Note: the PDK is modified. The flow below ran on ASAP7 with modified .lib files, in which the cells' delays, pin capacitances and power were randomly rescaled. The results are therefore not those of the original ASAP7. The other PDK files (.lef, .gds, wire RC) are unchanged.

File: src/rtl/synth_pkg.sv
// rtl/synth_pkg.sv - shared mixer types, defaults and the averaging shift helper
package synth_pkg;

    localparam int DEF_DATA_W     = 16;
    localparam int DEF_NUM_VOICES = 4;

    localparam logic signed [DEF_DATA_W-1:0] SAT_MAX = 16'sh7FFF;
    localparam logic signed [DEF_DATA_W-1:0] SAT_MIN = 16'sh8000;

    typedef enum logic [1:0] {
        ST_IDLE,
        ST_ACCUM,
        ST_SCALE,
        ST_OUT
    } mix_state_t;

    // Level normalisation: fewer active voices need less attenuation
    function automatic logic [1:0] avg_shift(input logic [DEF_NUM_VOICES-1:0] en);
        int n;
        n = $countones(en);
        if (n <= 1)
            return 2'd0;
        else if (n == 2)
            return 2'd1;
        else
            return 2'd2;
    endfunction

endpackage

File: src/rtl/sat_shift.sv
// rtl/sat_shift.sv - arithmetic right shift plus saturation from ACC_W down to DATA_W
module sat_shift
    import synth_pkg::*;
#(
    parameter int DATA_W = DEF_DATA_W,
    parameter int ACC_W  = DATA_W + 2
) (
    input  logic signed [ACC_W-1:0]  acc,
    input  logic        [1:0]        shift,
    output logic        [DATA_W-1:0] result
);

    logic signed [ACC_W-1:0]      shifted;
    logic        [ACC_W-DATA_W:0] head;

    // The value fits when every bit above the output sign bit matches it
    always_comb begin
        shifted = acc >>> shift;
        head    = shifted[ACC_W-1:DATA_W-1];
        if ((&head) || (~|head))
            result = shifted[DATA_W-1:0];
        else if (shifted[ACC_W-1])
            result = {1'b1, {(DATA_W-1){1'b0}}};
        else
            result = {1'b0, {(DATA_W-1){1'b1}}};
    end

endmodule

File: src/rtl/sample_mixer.sv
// rtl/sample_mixer.sv - voice mixer with handshake output; SAMPLE_MIXER_AVG_EN selects popcount-based shift
module sample_mixer
    import synth_pkg::*;
#(
    parameter int DATA_W     = DEF_DATA_W,
    parameter int NUM_VOICES = DEF_NUM_VOICES,
    parameter int ACC_W      = DATA_W + 2
) (
    input  logic                  Clk,
    input  logic                  Reset,
    input  logic                  mix_start,
    input  logic [NUM_VOICES-1:0] voice_en,
    input  logic [DATA_W-1:0]     voice0,
    input  logic [DATA_W-1:0]     voice1,
    input  logic [DATA_W-1:0]     voice2,
    input  logic [DATA_W-1:0]     voice3,
    input  logic [1:0]            gain_shift,
    input  logic                  dac_ready,
    output logic [DATA_W-1:0]     mix_out,
    output logic                  mix_valid,
    output logic                  busy,
    output logic [7:0]            overrun_cnt
);

    localparam int IDX_W = $clog2(NUM_VOICES);
    localparam logic [IDX_W-1:0] LAST_IDX = IDX_W'(NUM_VOICES - 1);

    mix_state_t state, next_state;

    logic [DATA_W-1:0]     voice_in [NUM_VOICES];
    logic [DATA_W-1:0]     voice_q  [NUM_VOICES];
    logic [NUM_VOICES-1:0] en_q;
    logic [1:0]            gain_q;
    logic [1:0]            shift_amt;
    logic signed [ACC_W-1:0] acc;
    logic signed [ACC_W-1:0] addend;
    logic [IDX_W-1:0]      idx;
    logic [DATA_W-1:0]     sat_out;
    logic                  capture;
    logic                  overrun;

    assign voice_in[0] = voice0;
    assign voice_in[1] = voice1;
    assign voice_in[2] = voice2;
    assign voice_in[3] = voice3;

`ifdef SAMPLE_MIXER_AVG_EN
    assign shift_amt = avg_shift(en_q);
`else
    assign shift_amt = gain_q;
`endif

    assign addend    = en_q[idx] ? {{(ACC_W-DATA_W){voice_q[idx][DATA_W-1]}}, voice_q[idx]} : '0;
    assign mix_valid = (state == ST_OUT);
    assign busy      = (state != ST_IDLE);

    sat_shift #(
        .DATA_W (DATA_W),
        .ACC_W  (ACC_W)
    ) u_sat_shift (
        .acc    (acc),
        .shift  (shift_amt),
        .result (sat_out)
    );

    // State register
    always_ff @(posedge Clk) begin
        if (Reset)
            state <= ST_IDLE;
        else
            state <= next_state;
    end

    // Next-state, frame capture and overrun decisions
    always_comb begin
        next_state = state;
        capture    = 1'b0;
        overrun    = 1'b0;
        case (state)
            ST_IDLE: begin
                if (mix_start) begin
                    capture    = 1'b1;
                    next_state = ST_ACCUM;
                end
            end
            ST_ACCUM: begin
                overrun = mix_start;
                if (idx == LAST_IDX)
                    next_state = ST_SCALE;
            end
            ST_SCALE: begin
                overrun    = mix_start;
                next_state = ST_OUT;
            end
            ST_OUT: begin
                if (dac_ready) begin
                    if (mix_start) begin
                        capture    = 1'b1;
                        next_state = ST_ACCUM;
                    end else begin
                        next_state = ST_IDLE;
                    end
                end else begin
                    overrun = mix_start;
                end
            end
            default: next_state = ST_IDLE;
        endcase
    end

    // Frame capture, accumulation, output register and overrun counter
    always_ff @(posedge Clk) begin
        if (Reset) begin
            for (int i = 0; i < NUM_VOICES; i++)
                voice_q[i] <= '0;
            en_q        <= '0;
            gain_q      <= '0;
            acc         <= '0;
            idx         <= '0;
            mix_out     <= '0;
            overrun_cnt <= '0;
        end else begin
            if (capture) begin
                for (int i = 0; i < NUM_VOICES; i++)
                    voice_q[i] <= voice_in[i];
                en_q   <= voice_en;
                gain_q <= gain_shift;
                acc    <= '0;
                idx    <= '0;
            end else if (state == ST_ACCUM) begin
                acc <= acc + addend;
                idx <= idx + 1'b1;
            end
            if (state == ST_SCALE)
                mix_out <= sat_out;
            if (overrun && (overrun_cnt != 8'hFF))
                overrun_cnt <= overrun_cnt + 8'd1;
        end
    end

endmodule

File: config.mk
export PLATFORM = asap7
export DESIGN_NAME = sample_mixer
export DESIGN_NICKNAME = d
export VERILOG_FILES = /design/src/rtl/synth_pkg.sv /design/src/rtl/sat_shift.sv /design/src/rtl/sample_mixer.sv
export SDC_FILE = /design/constraint.sdc
export NUM_CORES = 1
export LEC_CHECK = 0
export BUFFER_PORTS_ARGS = -buffer_cell BUFx2_ASAP7_75t_R
export CORE_UTILIZATION = 48
export CORNER = WC
export CTS_BUF_LIST = BUFx4_ASAP7_75t_R BUFx8_ASAP7_75t_R
export DETAILED_ROUTE_END_ITERATION = 7
export GPL_ROUTABILITY_DRIVEN = 0
export PLACE_DENSITY = 0.69
export SYNTH_ARGS = -nofsm -noshare
export SYNTH_HDL_FRONTEND = slang
export SYNTH_HIERARCHICAL = 1
export SYNTH_MINIMUM_KEEP_SIZE = 0
export SYNTH_SLANG_ARGS = --single-unit
export WC_NLDM_LIB_FILES = /design/modified/asap7sc7p5t_AO_RVT_SS_nldm_211120.lib /design/modified/asap7sc7p5t_INVBUF_RVT_SS_nldm_220122.lib /design/modified/asap7sc7p5t_OA_RVT_SS_nldm_211120.lib /design/modified/asap7sc7p5t_SIMPLE_RVT_SS_nldm_211120.lib /design/modified/asap7sc7p5t_SEQ_RVT_SS_nldm_220123.lib
File: constraint.sdc
# times in ps, capacitances in fF
create_clock -name Clk -period 920 [get_ports Clk]
set_input_delay 138 -clock Clk [delete_from_list [all_inputs] [get_ports Clk]]
set_output_delay 138 -clock Clk [all_outputs]
set_load 2 [all_outputs]
File: asap7_excerpts/config.mk
# Some lines of asap7/config.mk
# The design's config.mk overrides what is set with ?=.
export DONT_USE_CELLS          = *x1p*_ASAP7* *xp*_ASAP7*
export DONT_USE_CELLS          += SDF* ICG*
export MIN_ROUTING_LAYER       ?= M2
export MIN_CLK_ROUTING_LAYER   ?= M4
export MAX_ROUTING_LAYER       ?= M7
File: asap7_excerpts/tech.lef
# Some lines of asap7/lef/asap7_tech_1x_201209.lef
LAYER M1
  TYPE ROUTING ;
  DIRECTION VERTICAL ;
  PITCH 0.036 ;
  WIDTH 0.018 ;
END M1
LAYER M2
  TYPE ROUTING ;
  DIRECTION HORIZONTAL ;
  WIDTH 0.018 ;
  PITCH 0.045 0.036 ;
END M2
LAYER M3
  TYPE ROUTING ;
  DIRECTION VERTICAL ;
  PITCH 0.036 ;
  WIDTH 0.018 ;
END M3
LAYER M4
  TYPE ROUTING ;
  DIRECTION HORIZONTAL ;
  PITCH 0.048 ;
  WIDTH 0.024 ;
END M4
LAYER M5
  TYPE ROUTING ;
  DIRECTION VERTICAL ;
  PITCH 0.048 ;
  WIDTH 0.024 ;
END M5
LAYER M6
  TYPE ROUTING ;
  DIRECTION HORIZONTAL ;
  PITCH 0.064 ;
  WIDTH 0.032 ;
END M6
LAYER M7
  TYPE ROUTING ;
  DIRECTION VERTICAL ;
  PITCH 0.064 ;
  WIDTH 0.032 ;
  TYPE ROUTING ;
  DIRECTION VERTICAL ;
END M7
# Some lines of asap7/lef/asap7sc7p5t_28_R_1x_220121a.lef
SITE asap7sc7p5t
  CLASS CORE ;
  SIZE 0.054 BY 0.270 ;
END asap7sc7p5t
File: asap7_excerpts/setRC.tcl
# Some lines of asap7/setRC.tcl
# kohm/um and fF/um, for estimates until the routed wires are extracted.
set_layer_rc -layer M2 -resistance 4.62311E-02 -capacitance 1.84542E-01
set_layer_rc -layer M3 -resistance 3.63251E-02 -capacitance 1.53955E-01
set_layer_rc -layer M4 -resistance 2.03083E-02 -capacitance 1.89434E-01
set_layer_rc -layer M5 -resistance 1.93005E-02 -capacitance 1.71593E-01
set_layer_rc -layer M6 -resistance 1.18619E-02 -capacitance 1.76146E-01
set_layer_rc -layer M7 -resistance 1.25311E-02 -capacitance 1.47030E-01
set_wire_rc -signal -resistance 3.23151E-02 -capacitance 1.73323E-01
set_wire_rc -clock -resistance 5.13971E-02 -capacitance 1.44549E-01
File: asap7_excerpts/modified/cells.lib
/* Modified .lib (not the original ASAP7 values) */
/* An excerpt, not the whole library; the values are the modified ones that the flow read. It holds,
   for a selection of cell families, the type with the most total area after synthesis. Some cells
   of the worst setup path after layout are included. Some of that path's arcs have their delay
   table, with only the index points near the path's slews and loads. Where several tables fit an
   arc's edges, the slowest sets its delay; tables that set no delay on this path are left out. The
   other tables are samples, cut to their first index points. Units and nominal conditions, the same
   in each file, are given once. Everything else is left out. */
/* /design/modified/asap7sc7p5t_AO_RVT_SS_nldm_211120.lib (modified) */
library (asap7sc7p5t_AO_RVT_SS_nldm_211120) {
  delay_model : table_lookup;
  capacitive_load_unit (1,ff);
  leakage_power_unit : "1pW";
  time_unit : "1ps";
  voltage_unit : "1V";
  input_threshold_pct_fall : 50;
  input_threshold_pct_rise : 50;
  nom_voltage : 0.63;
  output_threshold_pct_fall : 50;
  output_threshold_pct_rise : 50;
  slew_lower_threshold_pct_fall : 10;
  slew_lower_threshold_pct_rise : 10;
  slew_upper_threshold_pct_fall : 90;
  slew_upper_threshold_pct_rise : 90;
  lu_table_template (delay_template_7x7_x1) {
    variable_1 : input_net_transition;
    variable_2 : total_output_net_capacitance;
  }
  cell (AO21x1_ASAP7_75t_R) {
    area : 0.08748;
    leakage_power () {
      value : 2042.33;
    }
    pin (Y) {
      direction : output;
      function : "(A1 * A2) + (B)";
    }
    pin (A1) {
      direction : input;
      capacitance : 0.411605;
    }
    pin (A2) {
      direction : input;
      capacitance : 0.422602;
    }
    pin (B) {
      direction : input;
      capacitance : 0.423313;
    }
  }
  cell (AO31x2_ASAP7_75t_R) {
    area : 0.23328;
    pin (Y) {
      direction : output;
      function : "(A1 * A2 * A3) + (B)";
      timing () {
        related_pin : "A3";
        timing_sense : positive_unate;
        timing_type : combinational;
        cell_rise (delay_template_7x7_x1) {
          index_1 ("10, 20, 40");
          index_2 ("1.44, 2.88");
          values ( \
            "26.1324, 30.8809", \
            "27.8716, 32.599", \
            "30.8643, 35.6256" \
          );
        }
      }
    }
    pin (A1) {
      direction : input;
      capacitance : 0.81988;
    }
    pin (A2) {
      direction : input;
      capacitance : 0.761769;
    }
    pin (A3) {
      direction : input;
      capacitance : 0.754306;
    }
    pin (B) {
      direction : input;
      capacitance : 0.687376;
    }
  }
}
/* /design/modified/asap7sc7p5t_INVBUF_RVT_SS_nldm_220122.lib (modified) */
library (asap7sc7p5t_INVBUF_RVT_SS_nldm_211120) {
  lu_table_template (delay_template_7x7_x1) {
    variable_1 : input_net_transition;
    variable_2 : total_output_net_capacitance;
  }
  power_lut_template (power_template_7x7_x1) {
    variable_1 : input_transition_time;
    variable_2 : total_output_net_capacitance;
  }
  cell (BUFx2_ASAP7_75t_R) {
    area : 0.0729;
    leakage_power () {
      value : 1452.14;
    }
    pin (Y) {
      direction : output;
      function : "A";
      internal_power () {
        related_pin : "A";
        rise_power (power_template_7x7_x1) {
          index_1 ("5, 10, 20");
          index_2 ("1.44, 2.88, 5.76");
          values ( \
            "0.120502, 0.12599, 0.130286", \
            "0.118836, 0.124141, 0.128482", \
            "0.115171, 0.119666, 0.124249" \
          );
        }
      }
    }
    pin (A) {
      direction : input;
      capacitance : 0.42546;
    }
  }
  cell (BUFx3_ASAP7_75t_R) {
    area : 0.08748;
    pin (Y) {
      direction : output;
      function : "A";
      timing () {
        related_pin : "A";
        timing_sense : positive_unate;
        timing_type : combinational;
        cell_fall (delay_template_7x7_x1) {
          index_1 ("40, 80, 160");
          index_2 ("5.76, 11.52, 23.04, 46.08");
          values ( \
            "49.765, 60.5613, 80.8867, 121.218", \
            "61.8241, 72.8616, 93.3057, 133.259", \
            "77.7765, 89.1062, 109.862, 150.111" \
          );
        }
      }
    }
    pin (A) {
      direction : input;
      capacitance : 0.493674;
    }
  }
  cell (INVx1_ASAP7_75t_R) {
    area : 0.04374;
    leakage_power () {
      value : 678.872;
    }
    pin (Y) {
      direction : output;
      function : "!A";
      timing () {
        related_pin : "A";
        timing_sense : negative_unate;
        timing_type : combinational;
        cell_fall (delay_template_7x7_x1) {
          index_1 ("40, 80, 160, 320");
          index_2 ("1.44, 2.88");
          values ( \
            "22.3568, 30.328", \
            "30.6422, 41.8264", \
            "41.6763, 57.0878", \
            "56.5249, 78.1786" \
          );
        }
      }
    }
    pin (A) {
      direction : input;
      capacitance : 0.584554;
    }
  }
}
/* /design/modified/asap7sc7p5t_OA_RVT_SS_nldm_211120.lib (modified) */
library (asap7sc7p5t_OA_RVT_SS_nldm_211120) {
  lu_table_template (delay_template_7x7_x1) {
    variable_1 : input_net_transition;
    variable_2 : total_output_net_capacitance;
  }
  power_lut_template (power_template_7x7_x1) {
    variable_1 : input_transition_time;
    variable_2 : total_output_net_capacitance;
  }
  cell (OA211x2_ASAP7_75t_R) {
    area : 0.11664;
    leakage_power () {
      value : 1638.65;
    }
    pin (Y) {
      direction : output;
      function : "(A1 * B * C) + (A2 * B * C)";
      timing () {
        related_pin : "B";
        timing_sense : positive_unate;
        timing_type : combinational;
        when : "(A1 * !A2 * C)";
        cell_rise (delay_template_7x7_x1) {
          index_1 ("10, 20, 40");
          index_2 ("1.44, 2.88");
          values ( \
            "41.0642, 47.717", \
            "43.7595, 50.4056", \
            "49.0466, 55.6722" \
          );
        }
      }
      internal_power () {
        related_pin : "C";
        when : "(!A1 * A2 * B)";
        rise_power (power_template_7x7_x1) {
          index_1 ("5, 10, 20");
          index_2 ("1.44, 2.88");
          values ( \
            "0.0951746, 0.0976688", \
            "0.0947272, 0.0972286", \
            "0.0939391, 0.0966392" \
          );
        }
      }
    }
    pin (A1) {
      direction : input;
      capacitance : 0.416317;
    }
    pin (A2) {
      direction : input;
      capacitance : 0.442891;
    }
    pin (B) {
      direction : input;
      capacitance : 0.335747;
    }
    pin (C) {
      direction : input;
      capacitance : 0.345144;
    }
  }
}
/* /design/modified/asap7sc7p5t_SIMPLE_RVT_SS_nldm_211120.lib (modified) */
library (asap7sc7p5t_SIMPLE_RVT_SS_nldm_211120) {
  lu_table_template (delay_template_7x7_x1) {
    variable_1 : input_net_transition;
    variable_2 : total_output_net_capacitance;
  }
  cell (AND2x2_ASAP7_75t_R) {
    area : 0.08748;
    leakage_power () {
      value : 2823.07;
    }
    pin (Y) {
      direction : output;
      function : "(A * B)";
    }
    pin (A) {
      direction : input;
      capacitance : 0.331147;
    }
    pin (B) {
      direction : input;
      capacitance : 0.362887;
    }
  }
  cell (AND3x1_ASAP7_75t_R) {
    area : 0.08748;
    pin (Y) {
      direction : output;
      function : "(A * B * C)";
      timing () {
        related_pin : "B";
        timing_sense : positive_unate;
        timing_type : combinational;
        cell_rise (delay_template_7x7_x1) {
          index_1 ("5, 10, 20");
          index_2 ("0.72, 1.44");
          values ( \
            "22.5501, 26.5079", \
            "23.4061, 27.3565", \
            "25.0321, 28.9682" \
          );
        }
      }
    }
    pin (A) {
      direction : input;
      capacitance : 0.406014;
    }
    pin (B) {
      direction : input;
      capacitance : 0.378238;
    }
    pin (C) {
      direction : input;
      capacitance : 0.377654;
    }
  }
  cell (FAx1_ASAP7_75t_R) {
    area : 0.20412;
    pin (CON) {
      direction : output;
      function : "(!A * !B) + (!A * !CI) + (!B * !CI)";
      timing () {
        related_pin : "CI";
        timing_sense : negative_unate;
        timing_type : combinational;
        when : "(!A * B)";
        cell_rise (delay_template_7x7_x1) {
          index_1 ("10, 20");
          index_2 ("0.72, 1.44, 2.88, 5.76");
          values ( \
            "32.8272, 43.4859, 64.2765, 105.656", \
            "35.8544, 46.521, 67.4159, 108.749" \
          );
        }
      }
    }
    pin (SN) {
      direction : output;
      function : "(A * B * !CI) + (A * !B * CI) + (!A * B * CI) + (!A * !B * !CI)";
    }
    pin (A) {
      direction : input;
      capacitance : 1.66461;
    }
    pin (B) {
      direction : input;
      capacitance : 1.82137;
    }
    pin (CI) {
      direction : input;
      capacitance : 1.38214;
    }
  }
  cell (MAJx2_ASAP7_75t_R) {
    area : 0.13122;
    leakage_power () {
      value : 3309.5;
    }
    pin (Y) {
      direction : output;
      function : "(A * B) + (A * C) + (B * C)";
    }
    pin (A) {
      direction : input;
      capacitance : 0.550321;
    }
    pin (B) {
      direction : input;
      capacitance : 1.03577;
    }
    pin (C) {
      direction : input;
      capacitance : 0.873795;
    }
  }
  cell (NAND2x1_ASAP7_75t_R) {
    area : 0.08748;
    leakage_power () {
      value : 948.507;
    }
    pin (Y) {
      direction : output;
      function : "(!A) + (!B)";
      timing () {
        related_pin : "B";
        timing_sense : negative_unate;
        timing_type : combinational;
        cell_rise (delay_template_7x7_x1) {
          index_1 ("40, 80, 160");
          index_2 ("0.72, 1.44, 2.88");
          values ( \
            "18.0223, 22.9224, 30.5935", \
            "24.003, 30.6635, 41.0479", \
            "32.1921, 41.399, 55.796" \
          );
        }
      }
    }
    pin (A) {
      direction : input;
      capacitance : 0.971144;
    }
    pin (B) {
      direction : input;
      capacitance : 0.970666;
    }
  }
  cell (NOR2x1_ASAP7_75t_R) {
    area : 0.08748;
    leakage_power () {
      value : 1447.21;
    }
    pin (Y) {
      direction : output;
      function : "(!A * !B)";
      timing () {
        related_pin : "A";
        timing_sense : negative_unate;
        timing_type : combinational;
        cell_fall (delay_template_7x7_x1) {
          index_1 ("10, 20, 40");
          index_2 ("0.72, 1.44");
          values ( \
            "8.09645, 10.2783", \
            "10.2694, 12.4596", \
            "13.9586, 16.7235" \
          );
        }
      }
    }
    pin (A) {
      direction : input;
      capacitance : 0.695752;
    }
    pin (B) {
      direction : input;
      capacitance : 0.707184;
    }
  }
  cell (OR2x2_ASAP7_75t_R) {
    area : 0.08748;
    pin (Y) {
      direction : output;
      function : "(A) + (B)";
      timing () {
        related_pin : "B";
        timing_sense : positive_unate;
        timing_type : combinational;
        cell_fall (delay_template_7x7_x1) {
          index_1 ("10, 20");
          index_2 ("1.44, 2.88, 5.76");
          values ( \
            "27.3385, 31.3072, 37.8506", \
            "29.4841, 33.4622, 40.0069" \
          );
        }
      }
    }
    pin (A) {
      direction : input;
      capacitance : 0.387888;
    }
    pin (B) {
      direction : input;
      capacitance : 0.399193;
    }
  }
  cell (OR3x1_ASAP7_75t_R) {
    area : 0.08748;
    leakage_power () {
      value : 949.375;
    }
    pin (Y) {
      direction : output;
      function : "(A) + (B) + (C)";
    }
    pin (A) {
      direction : input;
      capacitance : 0.450327;
    }
    pin (B) {
      direction : input;
      capacitance : 0.41894;
    }
    pin (C) {
      direction : input;
      capacitance : 0.419368;
    }
  }
  cell (XNOR2x1_ASAP7_75t_R) {
    area : 0.17496;
    pin (Y) {
      direction : output;
      function : "(A * B) + (!A * !B)";
      timing () {
        related_pin : "B";
        timing_sense : positive_unate;
        timing_type : combinational;
        when : "A";
        cell_rise (delay_template_7x7_x1) {
          index_1 ("20, 40");
          index_2 ("0.72, 1.44");
          values ( \
            "21.874, 24.1125", \
            "25.1961, 27.4102" \
          );
        }
      }
    }
    pin (A) {
      direction : input;
      capacitance : 1.54634;
    }
    pin (B) {
      direction : input;
      capacitance : 1.55613;
    }
  }
  cell (XNOR2x2_ASAP7_75t_R) {
    area : 0.16038;
    leakage_power () {
      value : 2263.17;
    }
    pin (Y) {
      direction : output;
      function : "(A * B) + (!A * !B)";
    }
    pin (A) {
      direction : input;
      capacitance : 1.00143;
    }
    pin (B) {
      direction : input;
      capacitance : 0.953258;
    }
  }
}
/* /design/modified/asap7sc7p5t_SEQ_RVT_SS_nldm_220123.lib (modified) */
library (asap7sc7p5t_SEQ_RVT_SS_nldm_220123) {
  lu_table_template (delay_template_7x7) {
    variable_1 : input_net_transition;
    variable_2 : total_output_net_capacitance;
  }
  power_lut_template (passive_power_template_7x1) {
    variable_1 : input_transition_time;
  }
  cell (DFFHQNx1_ASAP7_75t_R) {
    area : 0.2916;
    leakage_power () {
      value : 2707.49;
    }
    pin (QN) {
      direction : output;
      function : "IQN";
    }
    pin (CLK) {
      direction : input;
      capacitance : 0.504701;
      internal_power () {
        when : "(!D * !QN)";
        fall_power (passive_power_template_7x1) {
          index_1 ("5, 10");
          values ( \
            "0.397146, 0.395295" \
          );
        }
      }
    }
    pin (D) {
      direction : input;
      capacitance : 0.59294;
    }
    ff (IQN,IQNN) {
      clocked_on : "CLK";
      next_state : "!D";
    }
  }
  cell (DFFHQNx2_ASAP7_75t_R) {
    area : 0.30618;
    pin (QN) {
      direction : output;
      function : "IQN";
      timing () {
        related_pin : "CLK";
        timing_sense : non_unate;
        timing_type : rising_edge;
        cell_fall (delay_template_7x7) {
          index_1 ("10, 20, 40");
          index_2 ("11.52, 23.04, 46.08");
          values ( \
            "120.041, 149.838, 202.311", \
            "123.208, 153.006, 205.491", \
            "129.349, 159.155, 211.635" \
          );
        }
      }
    }
    pin (CLK) {
      direction : input;
      capacitance : 0.506432;
    }
    pin (D) {
      direction : input;
      capacitance : 0.59334;
    }
    ff (IQN,IQNN) {
      clocked_on : "CLK";
      next_state : "!D";
    }
  }
}
(results with the modified .lib)
* Use of the excerpt's cells after synthesis
** Cells by type
- DFFHQNx1 :: count 118, area of all instances 34.409 um^2
- OA211x2 :: count 123, area of all instances 14.347 um^2
- BUFx2 :: count 161, area of all instances 11.737 um^2
- NAND2x1 :: count 101, area of all instances 8.835 um^2
- AO21x1 :: count 83, area of all instances 7.261 um^2
- AND2x2 :: count 57, area of all instances 4.986 um^2
- INVx1 :: count 80, area of all instances 3.499 um^2
- XNOR2x2 :: count 19, area of all instances 3.047 um^2
- AND3x1 :: count 26, area of all instances 2.274 um^2
- OR3x1 :: count 23, area of all instances 2.012 um^2
- AO31x2 :: count 7, area of all instances 1.633 um^2
- NOR2x1 :: count 16, area of all instances 1.400 um^2
- OR2x2 :: count 13, area of all instances 1.137 um^2
- BUFx3 :: count 12, area of all instances 1.050 um^2
- MAJx2 :: count 7, area of all instances 0.919 um^2
- XNOR2x1 :: count 2, area of all instances 0.350 um^2
- FAx1 :: count 1, area of all instances 0.204 um^2
- types not in the excerpt (25) :: count 131, area of all instances 19.129 um^2
- total :: count 980, area of all instances 118.229 um^2

* Worst setup path after layout, arc by arc
Extracted parasitics: loads include the wires, and delays are computed at the effective capacitance, not at the whole load.
** Start of the path
- Path kind :: reg-to-reg
- Launch clock arrival :: 120.9 ps
** Arcs
- DFFHQNx2 :: arc CLK -> QN, transitions rise -> fall, wire delay to the input 0.0 ps, input transition 28.2 ps, load 13.69 fF, cell delay 130.6 ps
- BUFx3 :: arc A -> Y, transitions fall -> fall, wire delay to the input 2.4 ps, input transition 94.3 ps, load 19.57 fF, cell delay 88.2 ps
- NAND2x1 :: arc B -> Y, transitions fall -> rise, wire delay to the input 3.4 ps, input transition 85.4 ps, load 0.52 fF, cell delay 22.7 ps
- OA211x2 :: arc B -> Y, transitions rise -> rise, wire delay to the input 0.0 ps, input transition 25.0 ps, load 1.78 fF, cell delay 46.6 ps
- NOR2x1 :: arc A -> Y, transitions rise -> fall, wire delay to the input 0.1 ps, input transition 27.9 ps, load 0.91 fF, cell delay 12.4 ps
- OR2x2 :: arc B -> Y, transitions fall -> fall, wire delay to the input 0.0 ps, input transition 11.8 ps, load 1.54 fF, cell delay 28.0 ps
- FAx1 :: arc CI -> CON, transitions fall -> rise, wire delay to the input 0.1 ps, input transition 13.6 ps, load 2.78 fF, cell delay 63.9 ps
- INVx1 :: arc A -> Y, transitions rise -> fall, wire delay to the input 0.1 ps, input transition 124.8 ps, load 1.73 fF, cell delay 39.5 ps
- AO31x2 :: arc A1 -> Y, transitions fall -> fall, wire delay to the input 0.1 ps, input transition 44.0 ps, load 0.82 fF, cell delay 27.8 ps
- AOI221x1 :: arc C -> Y, transitions fall -> rise, wire delay to the input 0.1 ps, input transition 10.2 ps, load 0.72 fF, cell delay 16.4 ps
- AO211x2 :: arc C -> Y, transitions rise -> rise, wire delay to the input 0.1 ps, input transition 30.9 ps, load 2.45 fF, cell delay 35.5 ps
- AO211x2 :: arc A1 -> Y, transitions rise -> rise, wire delay to the input 0.2 ps, input transition 22.9 ps, load 2.63 fF, cell delay 40.4 ps
- AO31x2 :: arc A3 -> Y, transitions rise -> rise, wire delay to the input 0.1 ps, input transition 23.9 ps, load 2.39 fF, cell delay 31.5 ps
- AO32x1 :: arc A3 -> Y, transitions rise -> rise, wire delay to the input 0.2 ps, input transition 22.1 ps, load 1.65 fF, cell delay 36.5 ps
- XNOR2x1 :: arc B -> Y, transitions rise -> rise, wire delay to the input 0.1 ps, input transition 30.8 ps, load 1.37 fF, cell delay 25.7 ps
- OR3x1 :: arc C -> Y, transitions rise -> rise, wire delay to the input 0.1 ps, input transition 26.3 ps, load 0.47 fF, cell delay 19.8 ps
- AND3x1 :: arc B -> Y, transitions rise -> rise, wire delay to the input 0.0 ps, input transition 13.9 ps, load 0.78 fF, cell delay 24.3 ps
** End of the path
- Arrival :: 817.8 ps
- Required time :: 1019.0 ps
- Setup slack :: 201.2 ps

(results with the modified .lib)
==> summary.md <==
| Metric | Value |
|---|---|
| Status | `finished clean` |
| Initial Utilization | `approximately half` |
| CP Launch Type | `flop` |
| Length of the first detailed-routing pass in iterations | `4` |
| Final setup margin | `a little over 200 ps` |
| Post-CTS Setup Bufs | `0` |
| TritonCTS clock tree | `done` |
| CP arrival | `just over 800 ps` |
| Vias per inst | `around 7.6` |
| Core area | `between 200 and 250 µm²` |
| Antenna viol nets, final | `0` |
| Final setup skew | `between 10 and 15 ps` |
| Via count | `~8000` |
| Hold Path Class | `primary input to flop` |
| Hold-fix buffers, CTS | `0` |
| Clock Power Share | `39.3%` |
| Sw frac | `33.6%` |
| Unrepaired setup endpoints after global routing | `no` |
| Core Rows | `between 50 and 60` |
| Area delta synth->final | `2.26%` |
| Top_reg_cell synth | `DFFHQNx1` |
| Grt ovf | `0` |
| Hpwl dp | `~1.7 mm` |
| Internal power | `roughly 180 µW` |
| DP Worst Slack | `212 ps` |
| Routed WL | `approximately 2.3 mm` |
| Placed cells | `1024` |
| Hold Vio Cnt, Final | `0` |
| Worst-path clk slew | `around 28 ps` |
| Yosys reg bits | `around 120` |
| Layout cell share with drive strength beyond 1 | `~44%` |
| PortBufs | `between 90 and 100` |
| Mapped Cells | `just under 1000` |
| Sequential area share after synthesis | `between 20 and 30%` |
| Slew margin rel. | `around a fifth` |
| Setup CP Type | `flop to flop` |
| Crit path required time | `a little over 1000 ps` |
| Pleak | `around 1.4 µW` |
| Routed wire per std cell | `about 2.2 µm` |
| Psw | `a little over 90 µW` |
| Drt drc | `0` |
| Async SR Flop Fraction | `0%` |
| Clk Latency, worst-skew pair | `about 120 ps` |
| Final #Nets | `between 1000 and 1500` |
| Initial DRC count | `between 200 and 250` |
| PostCTS Resize Cnt | `0` |
| Worst VDD drop | `1.02 mV` |
| I/O Pins | `100` |
| Final critical-path required period | `between 700 and 800 ps` |
| Fin cells | `~1100` |
| Critical Path Sink Type | `flop` |
| Yosys cell types | `42` |
| Root buffer cell | `BUFx4` |
| Gr usage total | `under 10%` |
| Mapped Avg Cell Area | `approximately 0.12 µm²` |
| Final setup viols | `0` |
| Diode count | `0` |
| Vias in the first global route | `approximately 7000` |
| Number of max-cap violations | `0` |
| Comb power frac | `~18%` |
| Most frequent cells in the layout | `123 x OA211x2, 117 x DFFHQNx1, 101 x NAND2x1` |
| TritonCTS buffer count | `17` |
| Most common cell after layout, fill and taps aside | `OA211x2` |
| Die ar. | `313 µm²` |
| Global-route wire length before repair | `around 3.6 mm` |
| Max-slew violation count | `0` |
| Horiz. Die Dim | `about 18 µm` |
| Fmax | `around 1400 MHz` |
| Setup TNS | `0 ps` |
| Seq pwr share | `a little over two fifths` |
| Largest net degree at the start of global routing | `74` |
| P per Cell Area | `2270 mW/mm²` |
| Final period utilization | `between 70 and 80%` |
| Total power | `between 200 and 300 µW` |
| CTS sink count | `around 120` |
| Syn Std Cell Area | `~120 µm²` |
| Yosys warnings | `33` |
| Worst-margin pin slew | `approximately 250 ps` |
| Chip height | `about 18 µm` |
| H-Tree Depth | `4` |
| Max Root-Sink Buffers | `2` |
| Max Fanout on Critical Path | `28` |
| Synthesized Nets | `1055` |
cells by family after synthesis:
kind of cell / Yosys count / synth area share [%]
DFF: 118 / 29.1
buffers and inverters: 263 / 14.9
xor gates and xnor gates: 26 / 3.55
and+or+nand+nor: 254 / 19.3
adders and majority gates: 8 / 0.950
AOI/OAI and AO/OA: 311 / 32.2
Yosys cell counts, types with 10 or more instances:
cell / count / share of area, %
AND2x2: 57 / 4.2
AND3x1: 26 / 1.9
AO211x2: 20 / 3.9
AO21x1: 83 / 6.1
AOI211x1: 10 / 1.5
AOI21x1: 17 / 1.7
BUFx2: 161 / 9.9
BUFx3: 12 / 0.89
DFFHQNx1: 118 / 29
INVx1: 80 / 3.0
NAND2x1: 101 / 7.5
NOR2x1: 16 / 1.2
OA211x2: 123 / 12
OA21x2: 15 / 1.3
OAI21x1: 14 / 1.4
OR2x2: 13 / 0.96
OR3x1: 23 / 1.7
XNOR2x2: 19 / 2.6
flip-flops by register name (all words and copies together), names as in the netlist, named ones only:
name and flops:
gain_q 2, idx 2, state 2, voice_q 64
mix_out 16, en_q 4, acc 18, overrun_cnt 8
metrics by stage:
step / area [µm²] / utilization (%) / hold WS (ps)
2_1_floorplan: 118 / - / 86.3
3_3_place_gp: 116 / 48.1 / 81.9
3_5_place_dp: 116 / 48.1 / 82.5
4_1_cts: 121 / 50.2 / 32.7
5_1_grt: 121 / 50.2 / 27.4
6_report: 121 / 50.2 / 35.5
power by group through the flow:
stage / combinational (µW) / clock (µW) / sequential, µW
after global routing: 51.4 / 113 / 119
after CTS: 48.4 / 109 / 118
after global placement: 48.0 / 0 / 122
after floorplan: 47.7 / 0 / 121
final: 48.5 / 108 / 118
after detailed placement: 48.2 / 0 / 122
routing by layer:
| layer | vias up | wire (µm) | GRT usage (%) |
|---|---|---|---|
| M7 | - | 0 | 0 |
| M6 | 0 | 0 | 0 |
| M5 | 0 | 51 | 1.98 |
| M4 | 69 | 173 | 2.63 |
| M3 | 376 | 1110 | 17.1 |
| M2 | 4354 | 973 | 21.3 |
| M1 | 3170 | - | - |
path summary, 6_finish.rpt:
check | depth (start not counted) | slack (ps) | endpoint | start
setup reg to reg | 16 | 201 | acc[14] | flop
setup / recovery | 16 | 201 | acc[14] | flop
hold reg to reg | 2 | 82 | acc[17] | acc[17]
hold / removal | 2 | 36 | overrun_cnt[7] | Reset
critical path: stages, from the launching register on:
cell	delay (ps)
DFFHQNx2	131
BUFx3	88
NAND2x1	23
OA211x2	47
NOR2x1	12
OR2x2	28
FAx1	64
INVx1	39
AO31x2	28
AOI221x1	16
AO211x2	36
AO211x2	40
AO31x2	32
AO32x1	36
XNOR2x1	26
OR3x1	20
AND3x1	24
layout make-up:
cell class	instances	area [µm²]
Clock inverter	14	2.07
Sequential cell	118	34.4
Tap cell	114	3.32
Clock buffer	17	2.90
Multi-Input combinational cell	599	66.2
Fill cell	1246	120
Timing Repair Buffer	110	8.24
Inverter	83	3.72
Note: power is estimated with default switching activity, not from simulation.
